--- config.mk ---
export PLATFORM = ihp-sg13g2
export DESIGN_NAME = term_inject_bank_flat
export DESIGN_NICKNAME = d
export VERILOG_FILES = /design/src/rtl/term_inject_bank_pkg.sv /design/src/rtl/term_inject_bank_if.sv /design/src/rtl/term_inject_bank_ch.sv /design/src/rtl/term_inject_bank.sv /design/src/flat_wrapper.sv
export SDC_FILE = /design/constraint.sdc
export NUM_CORES = 2
export LEC_CHECK = 0
export ABC_AREA = 1
export BUFFER_PORTS_ARGS = -buffer_cell sg13g2_buf_1
export CAP_MARGIN = 20
export CORE_ASPECT_RATIO = 1.1
export CORE_MARGIN = 20
export CORE_UTILIZATION = 40
export CTS_CLUSTER_DIAMETER = 60
export DETAILED_ROUTE_END_ITERATION = 7
export PLACE_DENSITY = 0.68
export RECOVER_POWER = 50
export SLEW_MARGIN = 40
export SYNTH_ARGS = -nofsm -noshare
export SYNTH_HDL_FRONTEND = slang
export SYNTH_HIERARCHICAL = 1
export SYNTH_SLANG_ARGS = --single-unit
--- constraint.sdc ---
create_clock -name clk -period 3.9 [get_ports clk]
set_input_delay 0.195 -clock clk [delete_from_list [all_inputs] [get_ports clk]]
set_output_delay 0.195 -clock clk [all_outputs]
set_load 0.03 [all_outputs]
--- src/rtl/term_inject_bank_pkg.sv ---
// rtl/term_inject_bank_pkg.sv - shared field layout, types and address screening for term_inject_bank
//
// Purpose : package term_inject_pkg. It defines the packet header layout and the
//           terminal-count helper. It also holds the destination screening rule
//           used by every injection channel.
// Ports   : none (package)
package term_inject_pkg;

   localparam int NXT_W = 8;
   localparam int ROW_W = 4;
   localparam int COL_W = 4;
   localparam int HDR_W = NXT_W + ROW_W + COL_W + 1;

   // Offsets counted down from the packet MSB: a field's top bit is PCKG_SZ-1-<ofs>.
   localparam int NXT_OFS  = 0;
   localparam int ROW_OFS  = 8;
   localparam int COL_OFS  = 12;
   localparam int MODE_OFS = 16;

   // Header view of the top HDR_W bits of a packet; payload fills the rest.
   typedef struct packed {
      logic [NXT_W-1:0] nxtjp;
      logic [ROW_W-1:0] row;
      logic [COL_W-1:0] colum;
      logic             mode;
   } pkt_hdr_t;

   // Contiguous row/colum slice used for screening.
   typedef struct packed {
      logic [ROW_W-1:0] row;
      logic [COL_W-1:0] colum;
   } dst_addr_t;

   function automatic int nterm(input int rows, input int colums);
      return 2 * rows + 2 * colums;
   endfunction

   // A destination is a terminal on the mesh rim: top/bottom rows over a real
   // column, or left/right columns beside a real row. Corners are not terminals.
   function automatic logic dst_valid(input logic [ROW_W-1:0] row,
                                      input logic [COL_W-1:0] col,
                                      input int rows, input int colums);
      int   r;
      int   c;
      logic row_in;
      logic col_in;
      r      = int'(row);
      c      = int'(col);
      row_in = (r >= 1) && (r <= rows);
      col_in = (c >= 1) && (c <= colums);
      return (((r == 0) || (r == rows + 1)) && col_in) ||
             (((c == 0) || (c == colums + 1)) && row_in);
   endfunction

endpackage

--- src/rtl/term_inject_bank_if.sv ---
// rtl/term_inject_bank_if.sv - bundled injection-bank signals with traffic-side and bank-side views
//
// Purpose : groups the per-terminal push/pop bus and the drop counters of term_inject_bank.
// Ports   : master = traffic source / mesh side (drives push, push_data, popin, cnt_clr)
//           slave  = the bank (drives full, almost_full, level, pndng, data_out_i_in,
//                    ovf_cnt, bad_dst_cnt)
interface term_inject_bank_if #(
   parameter int NTERM   = 16,
   parameter int PCKG_SZ = 40,
   parameter int LVL_W   = 3,
   parameter int CNT_W   = 16
);
   logic [NTERM-1:0]              push;
   logic [NTERM-1:0][PCKG_SZ-1:0] push_data;
   logic [NTERM-1:0]              full;
   logic [NTERM-1:0]              almost_full;
   logic [NTERM-1:0][LVL_W-1:0]   level;
   logic [NTERM-1:0]              popin;
   logic [NTERM-1:0]              pndng;
   logic [NTERM-1:0][PCKG_SZ-1:0] data_out_i_in;
   logic                          cnt_clr;
   logic [CNT_W-1:0]              ovf_cnt;
   logic [CNT_W-1:0]              bad_dst_cnt;

   modport master (
      output push, push_data, popin, cnt_clr,
      input  full, almost_full, level, pndng, data_out_i_in, ovf_cnt, bad_dst_cnt
   );

   modport slave (
      input  push, push_data, popin, cnt_clr,
      output full, almost_full, level, pndng, data_out_i_in, ovf_cnt, bad_dst_cnt
   );
endinterface

--- src/rtl/term_inject_bank_ch.sv ---
// rtl/term_inject_bank_ch.sv - one show-ahead injection FIFO with destination screening
//
// Purpose : module term_inject_ch, a single terminal channel. It holds the storage
//           array, wrapping pointers and occupancy counter. It decodes the status
//           flags and reports why a push was dropped.
// Ports   : clk, reset (async, active-high)
//           push, push_data            write request / packet
//           popin                      consume head entry
//           full, almost_full, level   occupancy status
//           pndng, data_out            non-empty flag / head entry (0 when empty)
//           drop_ovf, drop_dst         this cycle's push is dropped (full / bad address)
module term_inject_ch
   import term_inject_pkg::*;
#(
   parameter int PCKG_SZ    = 40,
   parameter int FIFO_DEPTH = 4,
   parameter int AF_LEVEL   = 3,
   parameter int ROWS       = 4,
   parameter int COLUMS     = 4,
   parameter int CHECK_DST  = 1,
   parameter int LVL_W      = $clog2(FIFO_DEPTH + 1)
)(
   input  logic               clk,
   input  logic               reset,
   input  logic               push,
   input  logic [PCKG_SZ-1:0] push_data,
   input  logic               popin,
   output logic               full,
   output logic               almost_full,
   output logic [LVL_W-1:0]   level,
   output logic               pndng,
   output logic [PCKG_SZ-1:0] data_out,
   output logic               drop_ovf,
   output logic               drop_dst
);
   localparam int PTR_W = $clog2(FIFO_DEPTH);

   logic [PCKG_SZ-1:0] mem [FIFO_DEPTH];
   logic [PTR_W-1:0]   wr_ptr;
   logic [PTR_W-1:0]   rd_ptr;
   logic [LVL_W-1:0]   count;
   dst_addr_t          addr;
   logic               dst_ok;
   logic               is_empty;
   logic               is_full;
   logic               do_push;
   logic               do_pop;

   function automatic logic [PTR_W-1:0] ptr_inc(input logic [PTR_W-1:0] p);
      return (p == PTR_W'(FIFO_DEPTH - 1)) ? '0 : p + PTR_W'(1);
   endfunction

   assign addr     = dst_addr_t'(push_data[PCKG_SZ-1-ROW_OFS -: ROW_W+COL_W]);
   assign dst_ok   = (CHECK_DST == 0) || dst_valid(addr.row, addr.colum, ROWS, COLUMS);
   assign is_empty = (count == '0);
   assign is_full  = (count == LVL_W'(FIFO_DEPTH));

   // A pop on an empty FIFO is a no-op, so a same-cycle push into an empty
   // FIFO just lands. A pop on a full FIFO frees the slot the push needs.
   assign do_pop   = popin && !is_empty;
   assign do_push  = push && dst_ok && (!is_full || do_pop);
   assign drop_dst = push && !dst_ok;
   assign drop_ovf = push && dst_ok && is_full && !do_pop;

   always_ff @(posedge clk or posedge reset) begin
      if (reset) begin
         wr_ptr <= '0;
         rd_ptr <= '0;
         count  <= '0;
      end else begin
         if (do_push) wr_ptr <= ptr_inc(wr_ptr);
         if (do_pop)  rd_ptr <= ptr_inc(rd_ptr);
         if (do_push && !do_pop)      count <= count + LVL_W'(1);
         else if (!do_push && do_pop) count <= count - LVL_W'(1);
      end
   end

   // Storage needs no reset: the head is masked to 0 whenever count is 0.
   always_ff @(posedge clk) begin
      if (do_push) mem[wr_ptr] <= push_data;
   end

   assign full        = is_full;
   assign almost_full = (int'(count) >= AF_LEVEL);
   assign level       = count;
   assign pndng       = !is_empty;
   assign data_out    = is_empty ? '0 : mem[rd_ptr];

endmodule

--- src/rtl/term_inject_bank.sv ---
// rtl/term_inject_bank.sv - per-terminal injection FIFO bank with saturating drop counters
//
// Purpose : one term_inject_ch per mesh terminal (2*ROWS + 2*COLUMS). The drop
//           flags of all channels are summed into two saturating counters.
// Ports   : clk, reset (async, active-high)
//           bus (term_inject_bank_if.slave): push/push_data/popin/cnt_clr in;
//           full/almost_full/level/pndng/data_out_i_in/ovf_cnt/bad_dst_cnt out
module term_inject_bank
   import term_inject_pkg::*;
#(
   parameter int ROWS       = 4,
   parameter int COLUMS     = 4,
   parameter int PCKG_SZ    = 40,
   parameter int FIFO_DEPTH = 4,
   parameter int AF_LEVEL   = FIFO_DEPTH - 1,
   parameter int CNT_W      = 16,
   parameter int CHECK_DST  = 1
)(
   input logic              clk,
   input logic              reset,
   term_inject_bank_if.slave bus
);
   localparam int NTERM = nterm(ROWS, COLUMS);
   localparam int LVL_W = $clog2(FIFO_DEPTH + 1);
   localparam int POP_W = $clog2(NTERM + 1);
   localparam int SUM_W = ((CNT_W > POP_W) ? CNT_W : POP_W) + 1;

   logic [NTERM-1:0] drop_ovf;
   logic [NTERM-1:0] drop_dst;
   logic [POP_W-1:0] ovf_pop;
   logic [POP_W-1:0] dst_pop;
   logic [CNT_W-1:0] ovf_cnt;
   logic [CNT_W-1:0] bad_dst_cnt;

   function automatic logic [CNT_W-1:0] sat_add(input logic [CNT_W-1:0] cnt,
                                                input logic [POP_W-1:0] inc);
      logic [SUM_W-1:0] sum;
      sum = SUM_W'(cnt) + SUM_W'(inc);
      return (sum > SUM_W'({CNT_W{1'b1}})) ? '1 : sum[CNT_W-1:0];
   endfunction

   for (genvar i = 0; i < NTERM; i++) begin : g_ch
      term_inject_ch #(
         .PCKG_SZ   (PCKG_SZ),
         .FIFO_DEPTH(FIFO_DEPTH),
         .AF_LEVEL  (AF_LEVEL),
         .ROWS      (ROWS),
         .COLUMS    (COLUMS),
         .CHECK_DST (CHECK_DST),
         .LVL_W     (LVL_W)
      ) u_ch (
         .clk        (clk),
         .reset      (reset),
         .push       (bus.push[i]),
         .push_data  (bus.push_data[i]),
         .popin      (bus.popin[i]),
         .full       (bus.full[i]),
         .almost_full(bus.almost_full[i]),
         .level      (bus.level[i]),
         .pndng      (bus.pndng[i]),
         .data_out   (bus.data_out_i_in[i]),
         .drop_ovf   (drop_ovf[i]),
         .drop_dst   (drop_dst[i])
      );
   end

   always_comb begin
      ovf_pop = '0;
      dst_pop = '0;
      for (int i = 0; i < NTERM; i++) begin
         ovf_pop = ovf_pop + POP_W'(drop_ovf[i]);
         dst_pop = dst_pop + POP_W'(drop_dst[i]);
      end
   end

   // Clear has priority over any drops seen in the same cycle.
   always_ff @(posedge clk or posedge reset) begin
      if (reset) begin
         ovf_cnt     <= '0;
         bad_dst_cnt <= '0;
      end else if (bus.cnt_clr) begin
         ovf_cnt     <= '0;
         bad_dst_cnt <= '0;
      end else begin
         ovf_cnt     <= sat_add(ovf_cnt, ovf_pop);
         bad_dst_cnt <= sat_add(bad_dst_cnt, dst_pop);
      end
   end

   assign bus.ovf_cnt     = ovf_cnt;
   assign bus.bad_dst_cnt = bad_dst_cnt;

endmodule

--- src/flat_wrapper.sv ---
// flat-port wrapper written by rule: the top's interface ports become plain ports
module term_inject_bank_flat import term_inject_pkg::*;
#(
   parameter int ROWS       = 4,
   parameter int COLUMS     = 4,
   parameter int PCKG_SZ    = 40,
   parameter int FIFO_DEPTH = 4,
   parameter int AF_LEVEL   = FIFO_DEPTH - 1,
   parameter int CNT_W      = 16,
   parameter int CHECK_DST  = 1
)
  (clk, reset, bus_push, bus_push_data, bus_popin, bus_cnt_clr, bus_full, bus_almost_full, bus_level, bus_pndng, bus_data_out_i_in, bus_ovf_cnt, bus_bad_dst_cnt);
  term_inject_bank_if #(.NTERM(16), .PCKG_SZ(PCKG_SZ), .LVL_W(3), .CNT_W(CNT_W)) bus_i ();
  input logic clk;
  input logic reset;
  input wire logic [$bits(bus_i.push)-1:0] bus_push;
  input wire logic [$bits(bus_i.push_data)-1:0] bus_push_data;
  input wire logic [$bits(bus_i.popin)-1:0] bus_popin;
  input wire logic [$bits(bus_i.cnt_clr)-1:0] bus_cnt_clr;
  output wire logic [$bits(bus_i.full)-1:0] bus_full;
  output wire logic [$bits(bus_i.almost_full)-1:0] bus_almost_full;
  output wire logic [$bits(bus_i.level)-1:0] bus_level;
  output wire logic [$bits(bus_i.pndng)-1:0] bus_pndng;
  output wire logic [$bits(bus_i.data_out_i_in)-1:0] bus_data_out_i_in;
  output wire logic [$bits(bus_i.ovf_cnt)-1:0] bus_ovf_cnt;
  output wire logic [$bits(bus_i.bad_dst_cnt)-1:0] bus_bad_dst_cnt;
  assign bus_i.push = bus_push;
  assign bus_i.push_data = bus_push_data;
  assign bus_i.popin = bus_popin;
  assign bus_i.cnt_clr = bus_cnt_clr;
  assign bus_full = bus_i.full;
  assign bus_almost_full = bus_i.almost_full;
  assign bus_level = bus_i.level;
  assign bus_pndng = bus_i.pndng;
  assign bus_data_out_i_in = bus_i.data_out_i_in;
  assign bus_ovf_cnt = bus_i.ovf_cnt;
  assign bus_bad_dst_cnt = bus_i.bad_dst_cnt;
  term_inject_bank #(.ROWS(ROWS), .COLUMS(COLUMS), .PCKG_SZ(PCKG_SZ), .FIFO_DEPTH(FIFO_DEPTH), .AF_LEVEL(AF_LEVEL), .CNT_W(CNT_W), .CHECK_DST(CHECK_DST)) u_core (.clk(clk), .reset(reset), .bus(bus_i));
endmodule
Yosys cells after proc, flatten, opt, wreduce, memory -nomap -nowiden

Memory sizes are Yosys's and may differ from the RTL's.
Index checks and enable logic that the tools add are counted.

Add/subtract/negate cells: 96
Multiply operators: 0
Divide/modulo/power cells: 0
Magnitude comparators: 82
Eq/ne operators: 80
Shifts and indexed selects: 0
Muxes and demuxes: 116
Bitwise logic cells: 0
Reduce and logical (&&, ||, !) cells: 400

Operators by type and width:

| cell                   | count |
|---|---|
| $mux W40               | 16 |
| $logic_and A1 B1 Y1    | 192 |
| $add A5 B1 Y5          | 28 |
| $eq A4 B4 Y1 const B   | 32 |
| $ge A4 B1 Y1 const B   | 32 |
| $le A4 B3 Y1 const B   | 32 |
| $logic_not A4 Y1       | 32 |
| $mux W3                | 32 |
| $logic_not A1 Y1       | 80 |
| $add A2 B1 Y2 const B  | 32 |
| $eq A2 B2 Y1 const B   | 32 |
| $logic_or A1 B1 Y1     | 64 |
| $mux W16               | 4 |
| $mux W2                | 32 |
| $add A3 B1 Y3 const B  | 16 |
| $eq A3 B3 Y1 const B   | 16 |
| $ge A3 B2 Y1 const B   | 16 |
| $logic_not A3 Y1       | 16 |
| $sub A3 B1 Y3 const B  | 16 |
| $add A16 B5 Y17        | 2 |
| $gt A17 B16 Y1 const B | 2 |
| $mux W1                | 32 |
| $reduce_bool A2 Y1     | 16 |
| $add A1 B1 Y2          | 2 |

Register bits: 144
Latch bits: 0
Bits in writable memories: 2560
ROM bits: 0
Bits of input ports: 675
Output and inout bits: 768
Memories kept: 16

Memories:

| memory                   | words | width | rd ports | clocked after memory_dff | write ports | line                      | source |
|---|---|---|---|---|---|---|---|
| u_core.g_ch[0].u_ch.mem  | 4     | 40    | 1        | 0                        | 1           | term_inject_bank_ch.sv:38 | `logic [PCKG_SZ-1:0] mem [FIFO_DEPTH];` |
| u_core.g_ch[10].u_ch.mem | 4     | 40    | 1        | 0                        | 1           | term_inject_bank_ch.sv:38 |  |
| u_core.g_ch[11].u_ch.mem | 4     | 40    | 1        | 0                        | 1           | term_inject_bank_ch.sv:38 |  |
| u_core.g_ch[12].u_ch.mem | 4     | 40    | 1        | 0                        | 1           | term_inject_bank_ch.sv:38 |  |
| u_core.g_ch[13].u_ch.mem | 4     | 40    | 1        | 0                        | 1           | term_inject_bank_ch.sv:38 |  |
| u_core.g_ch[14].u_ch.mem | 4     | 40    | 1        | 0                        | 1           | term_inject_bank_ch.sv:38 |  |
| +10 memories             | --    | --    | --       | --                       | --          | --                        |  |

Depth between registers and ports, before layout

Depth after elaboration: 26
Depth in mapped cells: 41
Gate-level depth less buffers: 40

Modules after synthesis

Netlist, hierarchy kept.

By module, submodules not included:

| module                                    | instances | cells an instance | area each (um^2) | sequential area each (um^2) |
|---|---|---|---|---|
| term_inject_ch (u_core.g_ch[10].u_ch ...) | 11        | 946               | 15230.1          | 8181.1 |
| term_inject_ch (u_core.g_ch[0].u_ch ...)  | 4         | 1070              | 15992.1          | 8181.1 |
| term_inject_ch (u_core.g_ch[9].u_ch)      | 1         | 944               | 15157.5          | 8181.1 |
| term_inject_bank                          | 1         | 345               | 4581.4           | 1567.6 |

Least setup slack after synthesis

Ideal clock, no wire load.

Kind: register to register
From: reg u_core.g_ch[0].u_ch.count[0]
To: reg u_core.ovf_cnt[10] (netlist: u_core/bus.ovf_cnt[10])
Setup time: 127 ps
Arrival: 3058 ps
Data required time: 3773 ps
Slack: 715 ps
Cell stages (with the launch flop): 34
Clock period less this slack: 3185 ps
Cell sequence: dfrbpq_1 -> nor2_1 -> inv_1 -> nor2_1 -> nand2_1 -> nor2_1 -> xnor2_1 -> nor2_1 -> inv_1 -> nand3_1 -> nand3_1 -> and2_1 -> xnor2_1 -> xnor2_1 -> inv_1 -> nand2_1 -> nand2_1 -> nand2_1 -> nand2_2 -> and2_1 -> o21ai_1 -> nand2_1 -> nand2b_1 -> nand2_2 -> nand2_2 -> nand2_1 -> nand2_1 -> nand3_1 -> nor3_2 -> inv_2 -> nor2_2 -> nand2_2 -> buf_4 -> a21oi_1

RTL lines:

| item                                 | line                      | source |
|---|---|---|
| start, declared                      | term_inject_bank_ch.sv:41 | `logic [LVL_W-1:0] count;` |
| start signal, assigned               | term_inject_bank_ch.sv:73 | `if (do_push && !do_pop) count <= count + LVL_W'(1);` |
| start signal, assigned               | term_inject_bank_ch.sv:74 | `else if (!do_push && do_pop) count <= count - LVL_W'(1);` |
| $eq A3 B3 Y1 (*)                     | term_inject_bank_ch.sv:56 | `assign is_full = (count == LVL_W'(FIFO_DEPTH));` |
| via bus_full[0]                      | flat_wrapper.sv:20        | `output wire logic [$bits(bus_i.full)-1:0] bus_full;` |
| $logic_and A1 B1 Y1 (*) (2 in a row) | term_inject_bank_ch.sv:63 | `assign drop_ovf = push && dst_ok && is_full && !do_pop;` |
| via u_core.drop_ovf[0]               | term_inject_bank.sv:28    | `logic [NTERM-1:0] drop_ovf;` |
| $add A1 B1 Y2 (*)                    | term_inject_bank.sv:71    | `ovf_pop = ovf_pop + POP_W'(drop_ovf[i]);` |
| $add A5 B1 Y5 (*) (14 in a row)      | term_inject_bank.sv:71    |  |
| $add A16 B5 Y17 (*)                  | term_inject_bank.sv:38    | `sum = SUM_W'(cnt) + SUM_W'(inc);` |
| $gt A17 B16 Y1                       | term_inject_bank.sv:39    | `return (sum > SUM_W'({CNT_W{1'b1}})) ? '1 : sum[CNT_W-1:0];` |
| $mux W16 (*)                         | term_inject_bank.sv:39    |  |
| $mux W16 (*)                         | term_inject_bank.sv:81    | `end else if (bus.cnt_clr) begin` |
| end signal, assigned                 | term_inject_bank.sv:85    | `ovf_cnt <= sat_add(ovf_cnt, ovf_pop);` |
| end, declared                        | term_inject_bank.sv:32    | `logic [CNT_W-1:0] ovf_cnt;` |

Mark *: on every way through the listed nets, which the timed path passes. The rest lies on a longest branch.
A chain may end at the register's enable or synchronous reset.

Worst setup path in the final report

From: in bus_push_data[266]
To: reg u_core.ovf_cnt[1] (netlist: u_core/bus.ovf_cnt[1])

Longest elaborated chain between the ends: 21

RTL lines:

| item                                                             | line                                                   | source |
|---|---|---|
| start, declared                                                  | flat_wrapper.sv:17                                     | `input wire logic [$bits(bus_i.push_data)-1:0] bus_push_data;` |
| $ge A4 B1 Y1 (tied with other cells)                             | term_inject_bank_pkg.sv:50                             | `col_in = (c >= 1) && (c <= colums);` |
| $logic_and A1 B1 Y1 / $logic_or A1 B1 Y1 (equally long branches) | term_inject_bank_pkg.sv:50, term_inject_bank_pkg.sv:52 |  |
| $logic_and A1 B1 Y1 (on tied branches)                           | term_inject_bank_pkg.sv:51, term_inject_bank_pkg.sv:52 |  |
| $logic_or A1 B1 Y1 (*)                                           | term_inject_bank_pkg.sv:51                             | `return (((r == 0) \|\| (r == rows + 1)) && col_in) \|\|` |
| $logic_and A1 B1 Y1 (*) (3 in a row)                             | term_inject_bank_ch.sv:63                              |  |
| via u_core.drop_ovf[6]                                           | term_inject_bank.sv:28                                 |  |
| $add A5 B1 Y5 (*) (10 in a row)                                  | term_inject_bank.sv:71                                 |  |
| $add A16 B5 Y17 (*)                                              | term_inject_bank.sv:38                                 |  |
| $gt A17 B16 Y1                                                   | term_inject_bank.sv:39                                 |  |
| $mux W16 (*)                                                     | term_inject_bank.sv:39                                 |  |
| $mux W16 (*)                                                     | term_inject_bank.sv:81                                 |  |

Marked as above.

==> out/metrics.yaml <==
status:
  status: "finished, violations left"
  violations: "max-fanout violations"
critical_path:
  crit_slowest_cell: "dlygate4sd3_1"
  critPathRequiredTime_ps: 4260
  cp-end-kind: "flip-flop"
  path_max_fanout: 6
  cpPeakStageDelay_ps: 370
  crit_type: "in2reg"
  worst_ep_arrival_time_ps: 4020
  crit_family: "simple AND/OR/NAND/NOR gates"
  start_kind: "primary input"
  crit_buf_inv: 7
logic_synthesis:
  netlist_instances: 16000
  ys_seq_elements: 2704
  synth_seq_area_share: 0.527
  ys_warn_count: 20
  yosysTopAreaCell: "dfrbpq_1"
  yosys.cell_types.count: 31
  synth_top_area_share: 0.527
  synthTopCellsByArea: "dfrbpq_1 53%, nand2_1 9.4%, o21ai_1 9.3%"
  syn_avg_cell_area_sq_um: 15.7
  synth_area_sq_um: 251000
layout:
  final_nets: 22200
  area.growth.synth_to_final_pct: 21.9
  mostFrequentLayoutCells: "3,313 x nand2_1, 3,029 x buf_1, 2,704 x dfrbpq_1"
  final_cells: 21700
  final_common_cell: "nand2_1"
  drive_gt1_frac: 0.0378
clocking:
  numCtsBuffers: 450
  cts_sinks: 2704
  htree_levels: 6
  insertion_delay_ps: 510
  clk_path_buf_depth: 4
  clkTransAtPathRegs_ps: 20
  cts_root_buffer: "buf_16"
  cts_tree: "done"
  post-cts-setup-buffer-count: 0
pwr:
  peakVddDrop_mv: 22.2
  combPwrFrac: 0.299
  powerDensity_nw_per_um2: 384
  netSwitchingFraction: 0.311
  internal_power_mw: 80.9
  clkPwrFrac: 0.229
  power.switching_mw: 36.6
  leakage_nw: 21600
  seqPwrFrac: 0.471
global_routing:
  use_metal3: 0.183
  grt_pass1_wl_um: 900000
  overflow: 0
  use_metal2: 0.247
  grt_max_degree: 17
  busiest_layer: "Metal2"
  antenna_found_initial: 38
  grt_use_metal4: 0.00879
  grt_pass1_vias: 120000
  grt_util_all_layers: 0.109
floorplan:
  die_w_um: 796
  die-area_sq_um: 693000
  taps: 0
  start_util: 0.402
  ioPinCount: 1443
  core_sq_um: 625000
  fp.dieH_um: 871
  num_rows: 219
timing:
  rsz0062_at_grt: "no"
  drv_fanout: 4
  finalSetupViolations: 0
  max_slew_margin: 0.742
  fin_crit_sh: 0.939
  period_needed_ps: 3660
  timing.fmax_mhz: 273
  hold_viol_final: 0
  maxSlewViolCount: 0
  timing.final.ws_setup_ps: 238
  skew_ps: 20.7
  tightest_slew_ps: 646
placed_design:
  dp.final_hpwl_um: 487000
  pre_cts_ws_ps: -133
  portBuffers: 1442
  gp_congestion: 0.607
  placedCellCount: 20400
flow_run:
  maxCapViolCount: 0
route:
  routedWlPerCell_um: 28.4
  wl_um: 616000
  drt_pass1_iterations: 6
  ant_nets: 0
  viasPerCell: 5.58
  vias: 121000
  drc: 0
  drt_iter0_drc: 7175
hold_path:
  hold_path_class: "in2reg"
logic make-up after synthesis:
family / after synthesis / synth area share
other cells: 16 / 0.000462
flops: 2704 / 0.527
compound gates: 3974 / 0.144
xor+xnor: 147 / 0.00849
buf+inv: 2624 / 0.108
simple gates: 6506 / 0.212
mux: 4 / 0.000289
layout make-up:
type / instances / area [sq um]
repair buffers: 3736 / 33500
inverters: 1446 / 8150
diodes: 11 / 59.9
fillers: 36200 / 319000
clock buffers: 489 / 21600
clock inverters: 105 / 753
flip-flops and latches: 2704 / 132000
multi-input cells: 10600 / 91300
tie cells: 2560 / 18600
metal layers:
metal,wire length (um),vias to the layer above
Metal5,3710,-
Metal2,298000,55000
Metal1,-,62600
Metal4,31100,72
Metal3,283000,3233
repair_timing:
action | CTS | global route
hold buffers | 692 | 2
setup endpoints to repair | 0 | 16
hold endpoints to repair | 2544 | 3
resized for setup | 0 | 2
worst reg2reg max path, delay by kind of cell, from the launching register on:
kind,cells,stage delay (ps)
xor gates and xnor gates,4,540
buffers and inverters,7,770
and+or+nand+nor,18,1550
DFF,1,210
AOI/OAI and AO/OA,2,170
per-stage QoR:
step	hold WS (ps)	TNS [ps]	total power, mW	utilization	area (sq um)
finish	184	0	118	0.490	306000
detailed placement	266	-1700	90.0	0.437	273000
CTS	1.07	0	118	0.491	307000
global placement	262	-1080	89.4	0.437	273000
global route	6.71	0	123	0.490	306000
floorplan	253	0	77.6	-	270000
path summary, 6_finish.rpt:
check / from / endpoint / slack [ps] / cells past startpoint
max in group asynchronous: reset / u_core/g_ch[2].u_ch/wr_ptr[0] / 2620 / 3
min in group asynchronous: reset / u_core/g_ch[6].u_ch/rd_ptr[0] / 550 / 3
min reg2reg: u_core/g_ch[12].u_ch/mem[2][27] / u_core/g_ch[12].u_ch/mem[2][27] / 270 / 2
max reg2reg: u_core/g_ch[2].u_ch/level[0] / u_core/bus.ovf_cnt[1] / 520 / 31
max: bus_push_data[266] / u_core/bus.ovf_cnt[1] / 240 / 34
min: bus_push_data[267] / u_core/g_ch[6].u_ch/level[1] / 180 / 5
cell usage after synthesis:
cell type and instances:
a21oi_1 1398, a21oi_2 12, and2_1 42, buf_1 572
buf_16 176, buf_2 28, buf_4 330, buf_8 72
dfrbpq_1 2704, inv_1 1370, inv_2 32, inv_4 44
mux2_1 4, nand2_1 3243, nand2_2 204, nand2b_1 1256
nand3_1 1345, nand3b_1 2, nand4_1 5, nor2_1 228
nor2_2 42, nor2b_1 95, nor2b_2 15, nor3_1 19
nor3_2 6, o21ai_1 2564, or2_1 3, or2_2 1
tiehi 16, xnor2_1 134, xor2_1 13
registers in the layout (all words and copies together) (netlist names):
name and count:
u_core/g_ch.u_ch/level 48, u_core/g_ch.u_ch/rd_ptr 32, u_core/bus.bad_dst_cnt 16, u_core/g_ch.u_ch/wr_ptr 32
u_core/bus.ovf_cnt 16, u_core/g_ch.u_ch/mem 2560
power groups by stage:
stage                     Sequential (mW)  Combinational [mW]  Clock (mW)
after global routing                 56.1                38.6        28.2
after floorplan                      54.8                22.8           0
after detailed placement             55.7                34.4           0
final                                55.4                35.2        26.9
after CTS                            55.4                35.1        27.1
after global placement               55.4                34.0           0
Power figures use the tool's default switching activity.
